## config.mk

```make
export PLATFORM = asap7
export DESIGN_NAME = chunked_compare_unit_flat
export DESIGN_NICKNAME = d
export VERILOG_FILES = /design/src/rtl/chunked_compare_unit_if.sv /design/src/rtl/chunked_compare_unit.sv /design/src/flat_wrapper.sv
export SDC_FILE = /design/constraint.sdc
export NUM_CORES = 1
export LEC_CHECK = 0
export BUFFER_PORTS_ARGS = -buffer_cell BUFx2_ASAP7_75t_R
export CORE_ASPECT_RATIO = 2
export CORE_MARGIN = 0.75
export CORE_UTILIZATION = 61
export CORNER = TC
export CTS_BUF_LIST = BUFx4_ASAP7_75t_R BUFx8_ASAP7_75t_R
export CTS_CLUSTER_SIZE = 12
export DETAILED_ROUTE_END_ITERATION = 10
export PLACE_DENSITY_LB_ADDON = 0.12
export SYNTH_ARGS = -nofsm -noshare
export SYNTH_HDL_FRONTEND = slang
export SYNTH_SLANG_ARGS = --single-unit
```

## constraint.sdc

```tcl
# times in ps, capacitances in fF
create_clock -name clk -period 890 [get_ports clk]
set_input_delay 133.5 -clock clk [delete_from_list [all_inputs] [get_ports clk]]
set_output_delay 133.5 -clock clk [all_outputs]
set_load 2 [all_outputs]
```

## src/rtl/chunked_compare_unit_if.sv

```systemverilog
// Operand/result bundle between the controller (master) and the chunked compare unit (slave).
// Results stay in place until the next compare completes.
interface chunked_compare_unit_if #(
  parameter int WIDTH = 32
);
  logic             start;
  logic             signed_mode;
  logic [2:0]       cond;
  logic [WIDTH-1:0] i1;
  logic [WIDTH-1:0] i2;
  logic             busy;
  logic             done;
  logic [WIDTH-1:0] comp;
  logic             flag_z;
  logic             flag_n;
  logic             flag_c;
  logic             flag_v;
  logic             cond_true;

  modport master (
    output start, signed_mode, cond, i1, i2,
    input  busy, done, comp, flag_z, flag_n, flag_c, flag_v, cond_true
  );

  modport slave (
    input  start, signed_mode, cond, i1, i2,
    output busy, done, comp, flag_z, flag_n, flag_c, flag_v, cond_true
  );
endinterface

```

## src/rtl/chunked_compare_unit.sv

```systemverilog
// Multi-cycle i1-i2 compare, CHUNK bits per negedge with rippled borrow; done pulses NCH edges after accept.
// No backpressure: start is taken only while idle and ignored while busy.
module chunked_compare_unit #(
  parameter int WIDTH = 32,
  parameter int CHUNK = 8
) (
  input  logic                  clk,
  input  logic                  rst,
  chunked_compare_unit_if.slave bus
);
  localparam int NCH  = WIDTH / CHUNK;
  localparam int CNTW = (NCH > 1) ? $clog2(NCH) : 1;

  typedef enum logic {IDLE, RUN} state_t;

  state_t            state_q, state_d;
  logic [CNTW-1:0]   cnt_q, cnt_d;
  logic              borrow_q, borrow_d;
  logic [WIDTH-1:0]  a_q, a_d;
  logic [WIDTH-1:0]  b_q, b_d;
  logic [2:0]        cond_q, cond_d;
  logic              signed_q, signed_d;
  logic [WIDTH-1:0]  shadow_q, shadow_d;
  logic [WIDTH-1:0]  comp_q, comp_d;
  logic              z_q, z_d;
  logic              n_q, n_d;
  logic              c_q, c_d;
  logic              v_q, v_d;
  logic              cond_true_q, cond_true_d;
  logic              done_q, done_d;

  logic [CHUNK-1:0]  a_chunk;
  logic [CHUNK-1:0]  b_chunk;
  logic [CHUNK:0]    sub;
  logic [WIDTH-1:0]  diff_full;
  logic              last_chunk;
  logic              z_new, n_new, c_new, v_new;
  int                idx;

  function automatic logic eval_cond(input logic [2:0] sel, input logic sgn,
                                     input logic z, input logic n,
                                     input logic c, input logic v);
    logic lt;
    logic res;
    lt  = sgn ? (n ^ v) : c;
    res = 1'b0;
    case (sel)
      3'b000:  res = z;
      3'b001:  res = !z;
      3'b010:  res = lt;
      3'b011:  res = !lt;
      3'b100:  res = !lt && !z;
      3'b101:  res = lt || z;
      3'b110:  res = 1'b1;
      default: res = 1'b0;
    endcase
    return res;
  endfunction

  // Datapath for the chunk selected by cnt_q; diff_full is the shadow with this chunk merged in.
  always_comb begin
    idx        = int'(cnt_q) * CHUNK;
    a_chunk    = a_q[idx +: CHUNK];
    b_chunk    = b_q[idx +: CHUNK];
    sub        = {1'b0, a_chunk} - {1'b0, b_chunk} - {{CHUNK{1'b0}}, borrow_q};
    diff_full  = shadow_q;
    diff_full[idx +: CHUNK] = sub[CHUNK-1:0];
    last_chunk = (cnt_q == CNTW'(NCH - 1));
    z_new      = (diff_full == '0);
    n_new      = diff_full[WIDTH-1];
    c_new      = sub[CHUNK];
    v_new      = (a_q[WIDTH-1] ^ b_q[WIDTH-1]) & (a_q[WIDTH-1] ^ diff_full[WIDTH-1]);
  end

  always_comb begin
    state_d     = state_q;
    cnt_d       = cnt_q;
    borrow_d    = borrow_q;
    a_d         = a_q;
    b_d         = b_q;
    cond_d      = cond_q;
    signed_d    = signed_q;
    shadow_d    = shadow_q;
    comp_d      = comp_q;
    z_d         = z_q;
    n_d         = n_q;
    c_d         = c_q;
    v_d         = v_q;
    cond_true_d = cond_true_q;
    done_d      = 1'b0;

    case (state_q)
      IDLE: begin
        if (bus.start) begin
          a_d      = bus.i1;
          b_d      = bus.i2;
          cond_d   = bus.cond;
          signed_d = bus.signed_mode;
          cnt_d    = '0;
          borrow_d = 1'b0;
          state_d  = RUN;
        end
      end
      RUN: begin
        shadow_d = diff_full;
        borrow_d = sub[CHUNK];
        cnt_d    = cnt_q + CNTW'(1);
        if (last_chunk) begin
          cnt_d       = '0;
          comp_d      = diff_full;
          z_d         = z_new;
          n_d         = n_new;
          c_d         = c_new;
          v_d         = v_new;
          cond_true_d = eval_cond(cond_q, signed_q, z_new, n_new, c_new, v_new);
          done_d      = 1'b1;
          state_d     = IDLE;
        end
      end
      default: state_d = IDLE;
    endcase
  end

  always_ff @(negedge clk or posedge rst) begin
    if (rst) begin
      state_q     <= IDLE;
      cnt_q       <= '0;
      borrow_q    <= 1'b0;
      a_q         <= '0;
      b_q         <= '0;
      cond_q      <= '0;
      signed_q    <= 1'b0;
      shadow_q    <= '0;
      comp_q      <= '0;
      z_q         <= 1'b0;
      n_q         <= 1'b0;
      c_q         <= 1'b0;
      v_q         <= 1'b0;
      cond_true_q <= 1'b0;
      done_q      <= 1'b0;
    end else begin
      state_q     <= state_d;
      cnt_q       <= cnt_d;
      borrow_q    <= borrow_d;
      a_q         <= a_d;
      b_q         <= b_d;
      cond_q      <= cond_d;
      signed_q    <= signed_d;
      shadow_q    <= shadow_d;
      comp_q      <= comp_d;
      z_q         <= z_d;
      n_q         <= n_d;
      c_q         <= c_d;
      v_q         <= v_d;
      cond_true_q <= cond_true_d;
      done_q      <= done_d;
    end
  end

  assign bus.busy      = (state_q == RUN);
  assign bus.done      = done_q;
  assign bus.comp      = comp_q;
  assign bus.flag_z    = z_q;
  assign bus.flag_n    = n_q;
  assign bus.flag_c    = c_q;
  assign bus.flag_v    = v_q;
  assign bus.cond_true = cond_true_q;
endmodule
```

## src/flat_wrapper.sv

```systemverilog
// flat-port wrapper written by rule: the top's interface ports become plain ports
module chunked_compare_unit_flat 
#(
  parameter int WIDTH = 32,
  parameter int CHUNK = 8
)
  (clk, rst, bus_start, bus_signed_mode, bus_cond, bus_i1, bus_i2, bus_busy, bus_done, bus_comp, bus_flag_z, bus_flag_n, bus_flag_c, bus_flag_v, bus_cond_true);
  chunked_compare_unit_if #(.WIDTH(WIDTH)) bus_i ();
  input  logic clk;
  input  logic rst;
  input wire logic [$bits(bus_i.start)-1:0] bus_start;
  input wire logic [$bits(bus_i.signed_mode)-1:0] bus_signed_mode;
  input wire logic [$bits(bus_i.cond)-1:0] bus_cond;
  input wire logic [$bits(bus_i.i1)-1:0] bus_i1;
  input wire logic [$bits(bus_i.i2)-1:0] bus_i2;
  output wire logic [$bits(bus_i.busy)-1:0] bus_busy;
  output wire logic [$bits(bus_i.done)-1:0] bus_done;
  output wire logic [$bits(bus_i.comp)-1:0] bus_comp;
  output wire logic [$bits(bus_i.flag_z)-1:0] bus_flag_z;
  output wire logic [$bits(bus_i.flag_n)-1:0] bus_flag_n;
  output wire logic [$bits(bus_i.flag_c)-1:0] bus_flag_c;
  output wire logic [$bits(bus_i.flag_v)-1:0] bus_flag_v;
  output wire logic [$bits(bus_i.cond_true)-1:0] bus_cond_true;
  assign bus_i.start = bus_start;
  assign bus_i.signed_mode = bus_signed_mode;
  assign bus_i.cond = bus_cond;
  assign bus_i.i1 = bus_i1;
  assign bus_i.i2 = bus_i2;
  assign bus_busy = bus_i.busy;
  assign bus_done = bus_i.done;
  assign bus_comp = bus_i.comp;
  assign bus_flag_z = bus_i.flag_z;
  assign bus_flag_n = bus_i.flag_n;
  assign bus_flag_c = bus_i.flag_c;
  assign bus_flag_v = bus_i.flag_v;
  assign bus_cond_true = bus_i.cond_true;
  chunked_compare_unit #(.WIDTH(WIDTH), .CHUNK(CHUNK)) u_core (.clk(clk), .rst(rst), .bus(bus_i));
endmodule
```

# == After elaboration in Yosys (flattened, before gate mapping) ==
# Cells that the tools add are included.
# word_totals
romBits,0
reg_bits,142
ramBits,0
mem_count,0
wordCells,57
latchBits,0
# classes
n_shift,4
multipliers,0
n_mux,13
eq_ne,8
add_sub_neg,4
magnitude_cmp,0
bitwise,5
n_div,0
n_reduce_logical,8
# op_table
operator,n
$shiftx 32x6->8,2
$neg 5->33,1
$shift 8x33->32 const A,1
$shiftx 8x33->32,1
$bwmux 32,1
$logic_not 32->1,1
$eq 3x3->1 const B,3
$sub 8x8->9,1
$sub 9x1->9,1
$pmux 1 s7,1
$eq 3x2->1 const B,2
$mux 1,6
$mux 2,2
$pmux 1 s2,2
$pmux 2 s2,1
$reduce_and 2->1,2
$eq 3x1->1 const B,1
$logic_not 3->1,1
$xor 1x1->1,3
$add 2x1->2 const B,1
$eq 2x2->1 const B,1
$logic_not 1->1,2
$ne 2x2->1 const B,1
$and 1x1->1,1
3 further kinds,3

# == Longest topological paths before layout ==
# Gate-level depths: netlist (run 1).
# depth
ltp_word,12
mapped_depth,22
depth_no_buf,18

==> results of run 1 <==
## worst paths after layout
kind / endpoint / slack, ps
max: bus_busy / 53
min: u_core.bus.comp[25]$_DFFE_NP0P_ / 57
max reg2reg: u_core.bus.cond_true$_DFFE_NP0P_ / 142
min reg2reg: u_core.bus.comp[25]$_DFFE_NP0P_ / 57
max in group asynchronous: u_core.bus.done$_DFF_NP0_ / 255
min in group asynchronous: u_core.bus.comp[15]$_DFFE_NP0P_ / 503
## final cells by class
class	count	share of cell area
clock inverters	154	0.0531
well taps	144	0.0290
repair buffers	123	0.0653
inverters	65	0.0201
flip-flops and latches	141	0.369
multi-input cells	539	0.401
tie cells	141	0.0426
clock buffers	17	0.0200
## cells in the mapped netlist, types with 3 or more instances
cell | instances | share of area
DFFASRHQNx1 | 141 | 0.45
OA21x2 | 122 | 0.10
NAND2x1 | 116 | 0.085
INVx1 | 65 | 0.024
AND2x2 | 47 | 0.035
BUFx2 | 42 | 0.026
AO21x1 | 32 | 0.024
AO211x2 | 26 | 0.051
OA211x2 | 24 | 0.024
OAI21x1 | 21 | 0.021
OR2x2 | 21 | 0.015
NOR2x1 | 20 | 0.015
AND3x1 | 19 | 0.014
OR3x1 | 18 | 0.013
AOI211x1 | 17 | 0.025
AOI21x1 | 13 | 0.013
AND5x1 | 8 | 0.0079
AO32x1 | 6 | 0.0059
AO221x1 | 5 | 0.0061
AND4x1 | 4 | 0.0034
BUFx3 | 3 | 0.0022
FAx1 | 3 | 0.0052
OR4x1 | 3 | 0.0026
## routing by layer
layer,global-route usage,vias up,share of wire
M2,0.217,4692,0.28
M7,0,-,0
M4,0.0446,139,0.076
M3,0.301,531,0.59
M6,0,0,0
M1,-,3332,-
M5,0.0686,0,0.056
## registers in the layout, summed over array words and instances (netlist names)
signal,cells
u_core.bus.flag_v,1
u_core.bus.comp,31
u_core.shadow_q,32
u_core.bus.flag_z,1
u_core.bus.busy,1
u_core.borrow_q,1
u_core.bus.cond_true,1
u_core.cond_q,3
u_core.cnt_q,2
u_core.b_q,32
u_core.signed_q,1
u_core.bus.done,1
u_core.a_q,32
u_core.bus.flag_c,1
u_core.bus.flag_n,1
## layout by cell type (no fill, tap or decap), types with 5 or more instances in the layout
master and count:
OR2x2 21, BUFx3 10, AOI21x1 13, NOR2x1 20, INVx4 7, AND3x1 19
BUFx8 16, OR3x1 18, INVx1 203, NAND2x1 116, AO32x1 6, AO221x1 5
OA21x2 122, AOI211x1 17, OA211x2 24, AND5x1 8, OAI21x1 21, BUFx2 109
AO21x1 32, TIEHIx1 141, AO211x2 26, AND2x2 47, DFFASRHQNx1 141
## metrics by stage
step | setup WS (ps) | hold slack [ps]
floorplan | 112 | 54.0
global placement | 115 | 55.8
detailed placement | 111 | 57.0
CTS | 52.3 | 56.7
global route | 42.5 | 57.5
finish | 53.2 | 56.6
## logic make-up after synthesis
logic type | share of synthesized area
AOI/OAI and AO/OA | 0.286
and+or+nand+nor | 0.192
DFF | 0.450
buffers and inverters | 0.0603
adders and majority gates | 0.00626
xor gates and xnor gates | 0.00418
other | 0.000368
==> metrics.md, run 1 <==
| Metric | Value |
|---|---|
| Outcome | finished clean |
| Vias per inst | 6.57 |
| Register area | 53.5 um^2 |
| Number of synthesized register bits | 141 |
| Clock H-tree levels | 4 |
| First-pass GRT wire length | 3930 um |
| # diodes | 0 |
| Initial DRT Pass Iterations | 4 |
| Vias in the first global route | 8,724 |
| IO Pins | 110 |
| Core Footprint | 191 um^2 |
| Fillers | 1,032 |
| Drt drc | 0 |
| Post-CTS Hold Buffers | 0 |
| Clk buf depth | 2 |
| Die Ht | 21.2 um |
| Distinct cells, synth | 38 |
| Critical path launch point | u_core.bus.busy$_DFF_NP0_ |
| Final hold vios | 0 |
| Hold depth | 1 |
| RSZ-0062 raised after global routing | no |
| Crit Path Max Fanout | 12 |
| Buffers on Ports | 109 |
| Tot GR Track Use | 0.131 |
| CTS tree | built |
| Worst slew pin tran | 215 ps |
| Slew HR | 0.327 |
| WP buf/inv | 2 |
| Clock transition at path regs | 10 ps |
| Layout Nets | 1,243 |
| Synth-to-Final Area Change | 22.0% |
| CP Depth | 2 |
| CP delay by family, top | flip-flops |
| Share of cells above drive strength 1 | 0.340 |
| Critical path class | flip-flop to output pin |
| Crit-path cells | INVx1, BUFx2 |
| M3 WL | 1460 um |
| M4 Routed Length | 187 um |
| M2 wire length | 685 um |
| Average wire per standard cell | 1.86 um |
| Area after DPL | 134 um^2 |
| Cells after synthesis | 797 |
| Multi-input gate area | 58.1 um^2 |
| CTS-repair resized insts | 0 |
| Worst R2R Start | u_core.cnt_q[1]$_DFFE_NP0P_ |
| Vias | 8,694 |
| Post-CTS Setup Bufs | 0 |
| Routed Antenna Nets | 0 |
| Post-Syn Area | 119 um^2 |
| Worst setup SP type | flip-flop |
| Number of CTS-inserted buffers | 17 |
| Sequential fraction of the synthesis area | 0.450 |
| Root Driver | BUFx4 |
| Critical Path Max Stage Delay | 101 ps |
| Largest net degree at the start of global routing | 100 |
| Non-Filler Instances | 1,324 |
| Yosys warning count | 1 |
| Routed WL | 2470 um |
| Worst hold start | u_core.bus.comp[25]$_DFFE_NP0P_ |
| Worst R2R Path Depth | 19 |
| Cell area after layout | 145 um^2 |
| Clock sinks | 141 |
| Initial Utilization | 0.621 |
| Clk_skew | 8.04 ps |
| Worst skew pair latency | 96 ps |
| FFs w/ async S/R, synth | 1.00 |
| Crit path DAT | 703 ps |
| Final Core Density | 0.758 |
| Req. time, crit path | 757 ps |
| Syn avg cell area | 0.149 um^2 |
| RePlAce Congestion | 0.605 |
| Placed Cells | 1,154 |
| Row count | 72 |
| Pins Over Slew Limit | 0 |
| Post-DP HPWL | 1820 um |
| Crit-path slowest cell | DFFASRHQNx1 |
| GRT Residual Overflow | 0 |
| Initial DRC count | 180 |
| Setup violators final | 0 |
| Critical Path End Type | output pin |
| Setup TNS | 0 ps |
| Die X | 11.4 um |
| Hold WC Path Type | flip-flop to flip-flop |
| Main synth FF type | DFFASRHQNx1 |
| Max-cap viol count | 0 |
| Die footprint | 241 um^2 |
Power of run 1 is left out: the tool's default activity adds up to more than one toggle a clock period on the data nets, which glitch-free logic cannot reach.
==> inputs of run 2 (changes only) <==
--- a/config.mk
+++ b/config.mk
@@ -6,7 +6,7 @@
 export NUM_CORES = 1
 export LEC_CHECK = 0
 export BUFFER_PORTS_ARGS = -buffer_cell BUFx2_ASAP7_75t_R
-export CORE_ASPECT_RATIO = 2
+export CORE_ASPECT_RATIO = 0.9
 export CORE_MARGIN = 0.75
 export CORE_UTILIZATION = 61
 export CORNER = TC
==> metrics.md, run 2 (same netlist as run 1, synthesis figures left out) <==
| Metric | Value |
|---|---|
| CP delay by family, top | buffers and inverters (was flip-flops) |
| Die footprint | 239 um^2 (was 241 um^2) |
| Worst slew pin tran | 328 ps (was 215 ps) |
| Crit path DAT | 670 ps (was 703 ps) |
| CTS tree | built (unchanged) |
| Number of CTS-inserted buffers | 17 (unchanged) |
| Die Ht | 14.7 um (was 21.2 um) |
| Most frequent cells in the layout | 205 x INVx1, 141 x DFFASRHQNx1, 141 x TIEHIx1 (was 203 x INVx1, 141 x DFFASRHQNx1, 141 x TIEHIx1) |
| RSZ-0062 raised after global routing | no (unchanged) |
| Routed WL | 2340 um (was 2470 um) |
| Initial DRC count | 158 (was 180) |
| Hold WS | 56.5 ps (was 56.6 ps) |
| Clock H-tree levels | 4 (unchanged) |
| Critical path class | flip-flop to output pin (unchanged) |
| GRT Residual Overflow | 0 (unchanged) |
| Routed Antenna Nets | 0 (unchanged) |
| Req. time, crit path | 757 ps (about the same) |
| Crit-path cells | BUFx3, INVx1, BUFx2 (was INVx1, BUFx2) |
| Fillers | 1,008 (was 1,032) |
| Vias per inst | 6.89 (was 6.57) |
| Root Driver | BUFx4 (unchanged) |
| # diodes | 0 (unchanged) |
| Area after DPL | 133 um^2 (was 134 um^2) |
| Clk_skew | 8.14 ps (was 8.04 ps) |
| WP buf/inv | 3 (was 2) |
| Setup TNS | 0 ps (unchanged) |
| Largest registers | u_core.a_q (32), u_core.b_q (32), u_core.shadow_q (32) (unchanged) |
| Critical Path End Type | output pin (unchanged) |
| Final hold vios | 0 (unchanged) |
| Vias in the first global route | 8,381 (was 8,724) |
| Slew HR | -0.0263 (was 0.327) |
| RePlAce Congestion | 0.594 (was 0.605) |
| Core Footprint | 190 um^2 (was 191 um^2) |
| Row count | 48 (was 72) |
| Critical Path Max Stage Delay | 54 ps (was 101 ps) |
| Worst setup SP type | flip-flop (unchanged) |
| Synth-to-Final Area Change | 21.1% (was 22.0%) |
| Post-CTS Hold Buffers | 0 (unchanged) |
| Drt drc | 0 (unchanged) |
| CTS-repair resized insts | 0 (unchanged) |
| Outcome | finished with violations (was finished clean) |
| Clock sinks | 141 (unchanged) |
| Crit Path Max Fanout | 12 (unchanged) |
| Average wire per standard cell | 1.84 um (was 1.86 um) |
| Tot GR Track Use | 0.123 (was 0.131) |
| Post-CTS Setup Bufs | 0 (unchanged) |
| Pins Over Slew Limit | 27 (was 0) |
| Vias | 8,760 (was 8,694) |
| Hold WC Path Type | flip-flop to flip-flop (unchanged) |
| Clock transition at path regs | 11 ps (was 10 ps) |
| Share of cells above drive strength 1 | 0.336 (was 0.340) |
| Die X | 16.2 um (was 11.4 um) |
| Initial Utilization | 0.624 (was 0.621) |
| Post-DP HPWL | 1620 um (was 1820 um) |
| Max-cap viol count | 0 (unchanged) |
| Worst skew pair latency | 93 ps (was 96 ps) |
| Most common cell after layout, fill and taps aside | INVx1 (unchanged) |
| First-pass GRT wire length | 3760 um (was 3930 um) |
| Cell area after layout | 144 um^2 (was 145 um^2) |
| Failing checks | slew limit |
| Setup violators final | 0 (unchanged) |
| Layout Nets | 1,239 (was 1,243) |
| Largest net degree at the start of global routing | 136 (was 100) |
| Initial DRT Pass Iterations | 6 (was 4) |
| Final Core Density | 0.756 (was 0.758) |
| IO Pins | 110 (unchanged) |
| Crit-path slowest cell | DFFASRHQNx1 (unchanged) |
| Clk buf depth | 2 (unchanged) |
| Buffers on Ports | 109 (unchanged) |
[run 2: worst paths after layout]
path | end | slack [ps] | start | cells past startpoint
setup / recovery | bus_busy | 87 | u_core.bus.busy$_DFF_NP0_ | 3
hold / removal | u_core.shadow_q[24]$_DFFE_NP0P_ | 56 | u_core.shadow_q[24]$_DFFE_NP0P_ | 1
setup reg to reg | u_core.bus.cond_true$_DFFE_NP0P_ | 129 | u_core.cnt_q[1]$_DFFE_NP0P_ | 19
hold reg to reg | u_core.shadow_q[24]$_DFFE_NP0P_ | 56 | u_core.shadow_q[24]$_DFFE_NP0P_ | 1
max in group asynchronous | u_core.b_q[3]$_DFFE_NP0P_ | 262 | rst | 3
min in group asynchronous | u_core.bus.comp[10]$_DFFE_NP0P_ | 503 | rst | 2
[run 2: final cells by class]
class | instances | area (um^2) | share of cell area
flip-flops and latches | 141 | 53.5 | 0.372
tie cells | 141 | 6.17 | 0.0429
inverters | 65 | 2.92 | 0.0203
multi-input cells | 539 | 58.1 | 0.404
well taps | 96 | 2.80 | 0.0195
clock inverters | 154 | 8.12 | 0.0565
clock buffers | 17 | 2.90 | 0.0202
repair buffers | 119 | 9.40 | 0.0654
[run 2: through the flow]
step / cells / setup slack [ps]
2_1_floorplan: 937 / 112
3_3_place_gp: 1102 / 125
3_5_place_dp: 1102 / 114
4_1_cts: 1272 / 86.0
5_1_grt: 1272 / 74.9
6_report: 1272 / 86.9
[run 2: per-layer routing]
metal  track usage  up-vias  wire (um)
M5          0.0561        0        100
M3           0.251      636       1230
M4          0.0493      138        256
M2           0.249     4662        757
M7               0        -          0
M6               0        0          0
M1               -     3324          -
[run 2: worst reg2reg max path, delay by kind of cell (launching register included)]
kind / cells / stage delay (ps)
compound gates: 7 / 161
fa+ha+maj: 2 / 126
buf+inv: 3 / 112
flops: 1 / 83
simple gates: 7 / 258
Power of run 2 is left out for the same reason.
==> inputs of run 3 (changes only) <==
--- a/config.mk
+++ b/config.mk
@@ -14,6 +14,7 @@
 export CTS_CLUSTER_SIZE = 12
 export DETAILED_ROUTE_END_ITERATION = 10
 export PLACE_DENSITY_LB_ADDON = 0.12
+export RECOVER_POWER = 100
 export SYNTH_ARGS = -nofsm -noshare
 export SYNTH_HDL_FRONTEND = slang
 export SYNTH_SLANG_ARGS = --single-unit
==> metrics.md, run 3 (same netlist as run 1, synthesis figures left out) <==
| Metric | Value |
|---|---|
| Non-Filler Instances | 1,272 (unchanged) |
| M3 Usage GRT | 0.251 (unchanged) |
| Vias | 8,763 (was 8,760) |
| Post-CTS Setup Bufs | 0 (unchanged) |
| Most crowded layer after global routing | M3 (unchanged) |
| Worst skew pair latency | 94 ps (was 93 ps) |
| Grt M2 use | 0.249 (unchanged) |
| Final hold vios | 0 (unchanged) |
| Clk_skew | 8.18 ps (was 8.14 ps) |
| Crit-path cells | BUFx2, NAND2x1, BUFx3, OA21x2 (was BUFx3, INVx1, BUFx2) |
| Routed WL | 2350 um (was 2340 um) |
| Max-cap viol count | 1 (was 0) |
| First-pass GRT wire length | 3760 um (unchanged) |
| Initial DRT Pass Iterations | 5 (was 6) |
| Crit Path Max Fanout | 135 (was 12) |
| Failing checks | capacitance limit, slew limit (was slew limit) |
| Die X | 16.2 um (unchanged) |
| RePlAce Congestion | 0.594 (unchanged) |
| Setup violators final | 0 (unchanged) |
| Number of CTS-inserted buffers | 17 (unchanged) |
| Post-DP HPWL | 1620 um (unchanged) |
| Clock transition at path regs | 10 ps (was 11 ps) |
| Worst setup SP type | input port (was flip-flop) |
| Clock H-tree levels | 4 (unchanged) |
| Clk buf depth | 2 (unchanged) |
| Clock sinks | 141 (unchanged) |
| Initial Utilization | 0.624 (unchanged) |
| Setup TNS | 0 ps (unchanged) |
| Crit-path slowest cell | BUFx3 (was DFFASRHQNx1) |
| Die footprint | 239 um^2 (unchanged) |
| Initial DRC count | 174 (was 158) |
| IO Pins | 110 (unchanged) |
| Drt drc | 0 (unchanged) |
| Worst setup margin | 6.84 ps (was 86.9 ps) |
| Worst R2R Path Depth | 19 (unchanged) |
| Critical Path End Type | flip-flop (was output pin) |
| Layout Nets | 1,239 (unchanged) |
| Row count | 48 (unchanged) |
| DP Worst Slack | 114 ps (unchanged) |
| CTS-repair resized insts | 0 (unchanged) |
| # diodes | 0 (unchanged) |
| Pins Over Slew Limit | 182 (was 27) |
| Average wire per standard cell | 1.84 um (about the same) |
| Root Driver | BUFx4 (unchanged) |
| Post-CTS Hold Buffers | 0 (unchanged) |
| Share of cells above drive strength 1 | 0.334 (was 0.336) |
| Die Ht | 14.7 um (unchanged) |
| Critical path class | input port to flip-flop (was flip-flop to output pin) |
| Most common cell after layout, fill and taps aside | INVx1 (unchanged) |
| Vias in the first global route | 8,381 (unchanged) |
| M4 GRT Util | 0.0493 (unchanged) |
| Worst slew pin tran | 588 ps (was 328 ps) |
| Critical Path Max Stage Delay | 104 ps (was 54 ps) |
| Synth-to-Final Area Change | 20.6% (was 21.1%) |
| Crit path DAT | 501 ps (was 670 ps) |
| Hold WC Path Type | flip-flop to flip-flop (unchanged) |
| Core Footprint | 190 um^2 (unchanged) |
| Largest registers | u_core.a_q (32), u_core.b_q (32), u_core.shadow_q (32) (unchanged) |
| Largest net degree at the start of global routing | 136 (unchanged) |
| Hold depth | 1 (unchanged) |
| Placed Cells | 1,102 (unchanged) |
| Outcome | finished with violations (unchanged) |
| Buffers on Ports | 109 (unchanged) |
| Slew HR | -0.837 (was -0.0263) |
| CTS tree | built (unchanged) |
| Vias per inst | 6.89 (about the same) |
| RSZ-0062 raised after global routing | no (unchanged) |
| GRT Residual Overflow | 0 (unchanged) |
| Tot GR Track Use | 0.123 (unchanged) |
| Routed Antenna Nets | 0 (unchanged) |
| Req. time, crit path | 508 ps (was 757 ps) |
| Most frequent cells in the layout | 207 x INVx1, 141 x DFFASRHQNx1, 141 x TIEHIx1 (was 205 x INVx1, 141 x DFFASRHQNx1, 141 x TIEHIx1) |
-- run 3: final timing paths --
kind | slack [ps] | from | to
min in group asynchronous | 577 | rst | u_core.bus.comp[10]$_DFFE_NP0P_
max in group asynchronous | 83 | rst | u_core.b_q[3]$_DFFE_NP0P_
max | 7 | bus_start | u_core.a_q[1]$_DFFE_NP0P_
min reg2reg | 56 | u_core.shadow_q[24]$_DFFE_NP0P_ | u_core.shadow_q[24]$_DFFE_NP0P_
max reg2reg | 67 | u_core.cnt_q[1]$_DFFE_NP0P_ | u_core.bus.cond_true$_DFFE_NP0P_
min | 56 | u_core.shadow_q[24]$_DFFE_NP0P_ | u_core.shadow_q[24]$_DFFE_NP0P_
-- run 3: per-stage QoR --
stage | hold WS, ps | utilization | area [um^2]
floorplan | 54.0 | - | 125
global placement | 56.0 | 0.698 | 133
detailed placement | 56.1 | 0.698 | 133
CTS | 56.0 | 0.756 | 144
global route | 57.8 | 0.752 | 143
finish | 56.2 | 0.752 | 143
-- run 3: per-layer routing --
metal	vias to the layer above	wire length [um]	part of all wire
M1	3324	-	-
M2	4657	756	0.32
M3	649	1240	0.53
M4	133	252	0.11
M5	0	99	0.042
M6	0	0	0
M7	-	0	0
-- run 3: cell type report --
type                            instances  area (um^2)
Fill cell                            1015         47.2
Tie cell                              141         6.17
Multi-Input combinational cell        539         58.1
Timing Repair Buffer                  119         8.76
Clock buffer                           17         2.90
Clock inverter                        154         8.12
Sequential cell                       141         53.5
Tap cell                               96         2.80
Inverter                               65         2.86
-- run 3: critical path, delay by kind of cell --
family / cells / cell delay, ps
compound gates: 1 / 78
buf+inv: 2 / 126
simple gates: 1 / 13
Power of run 3 is left out for the same reason.
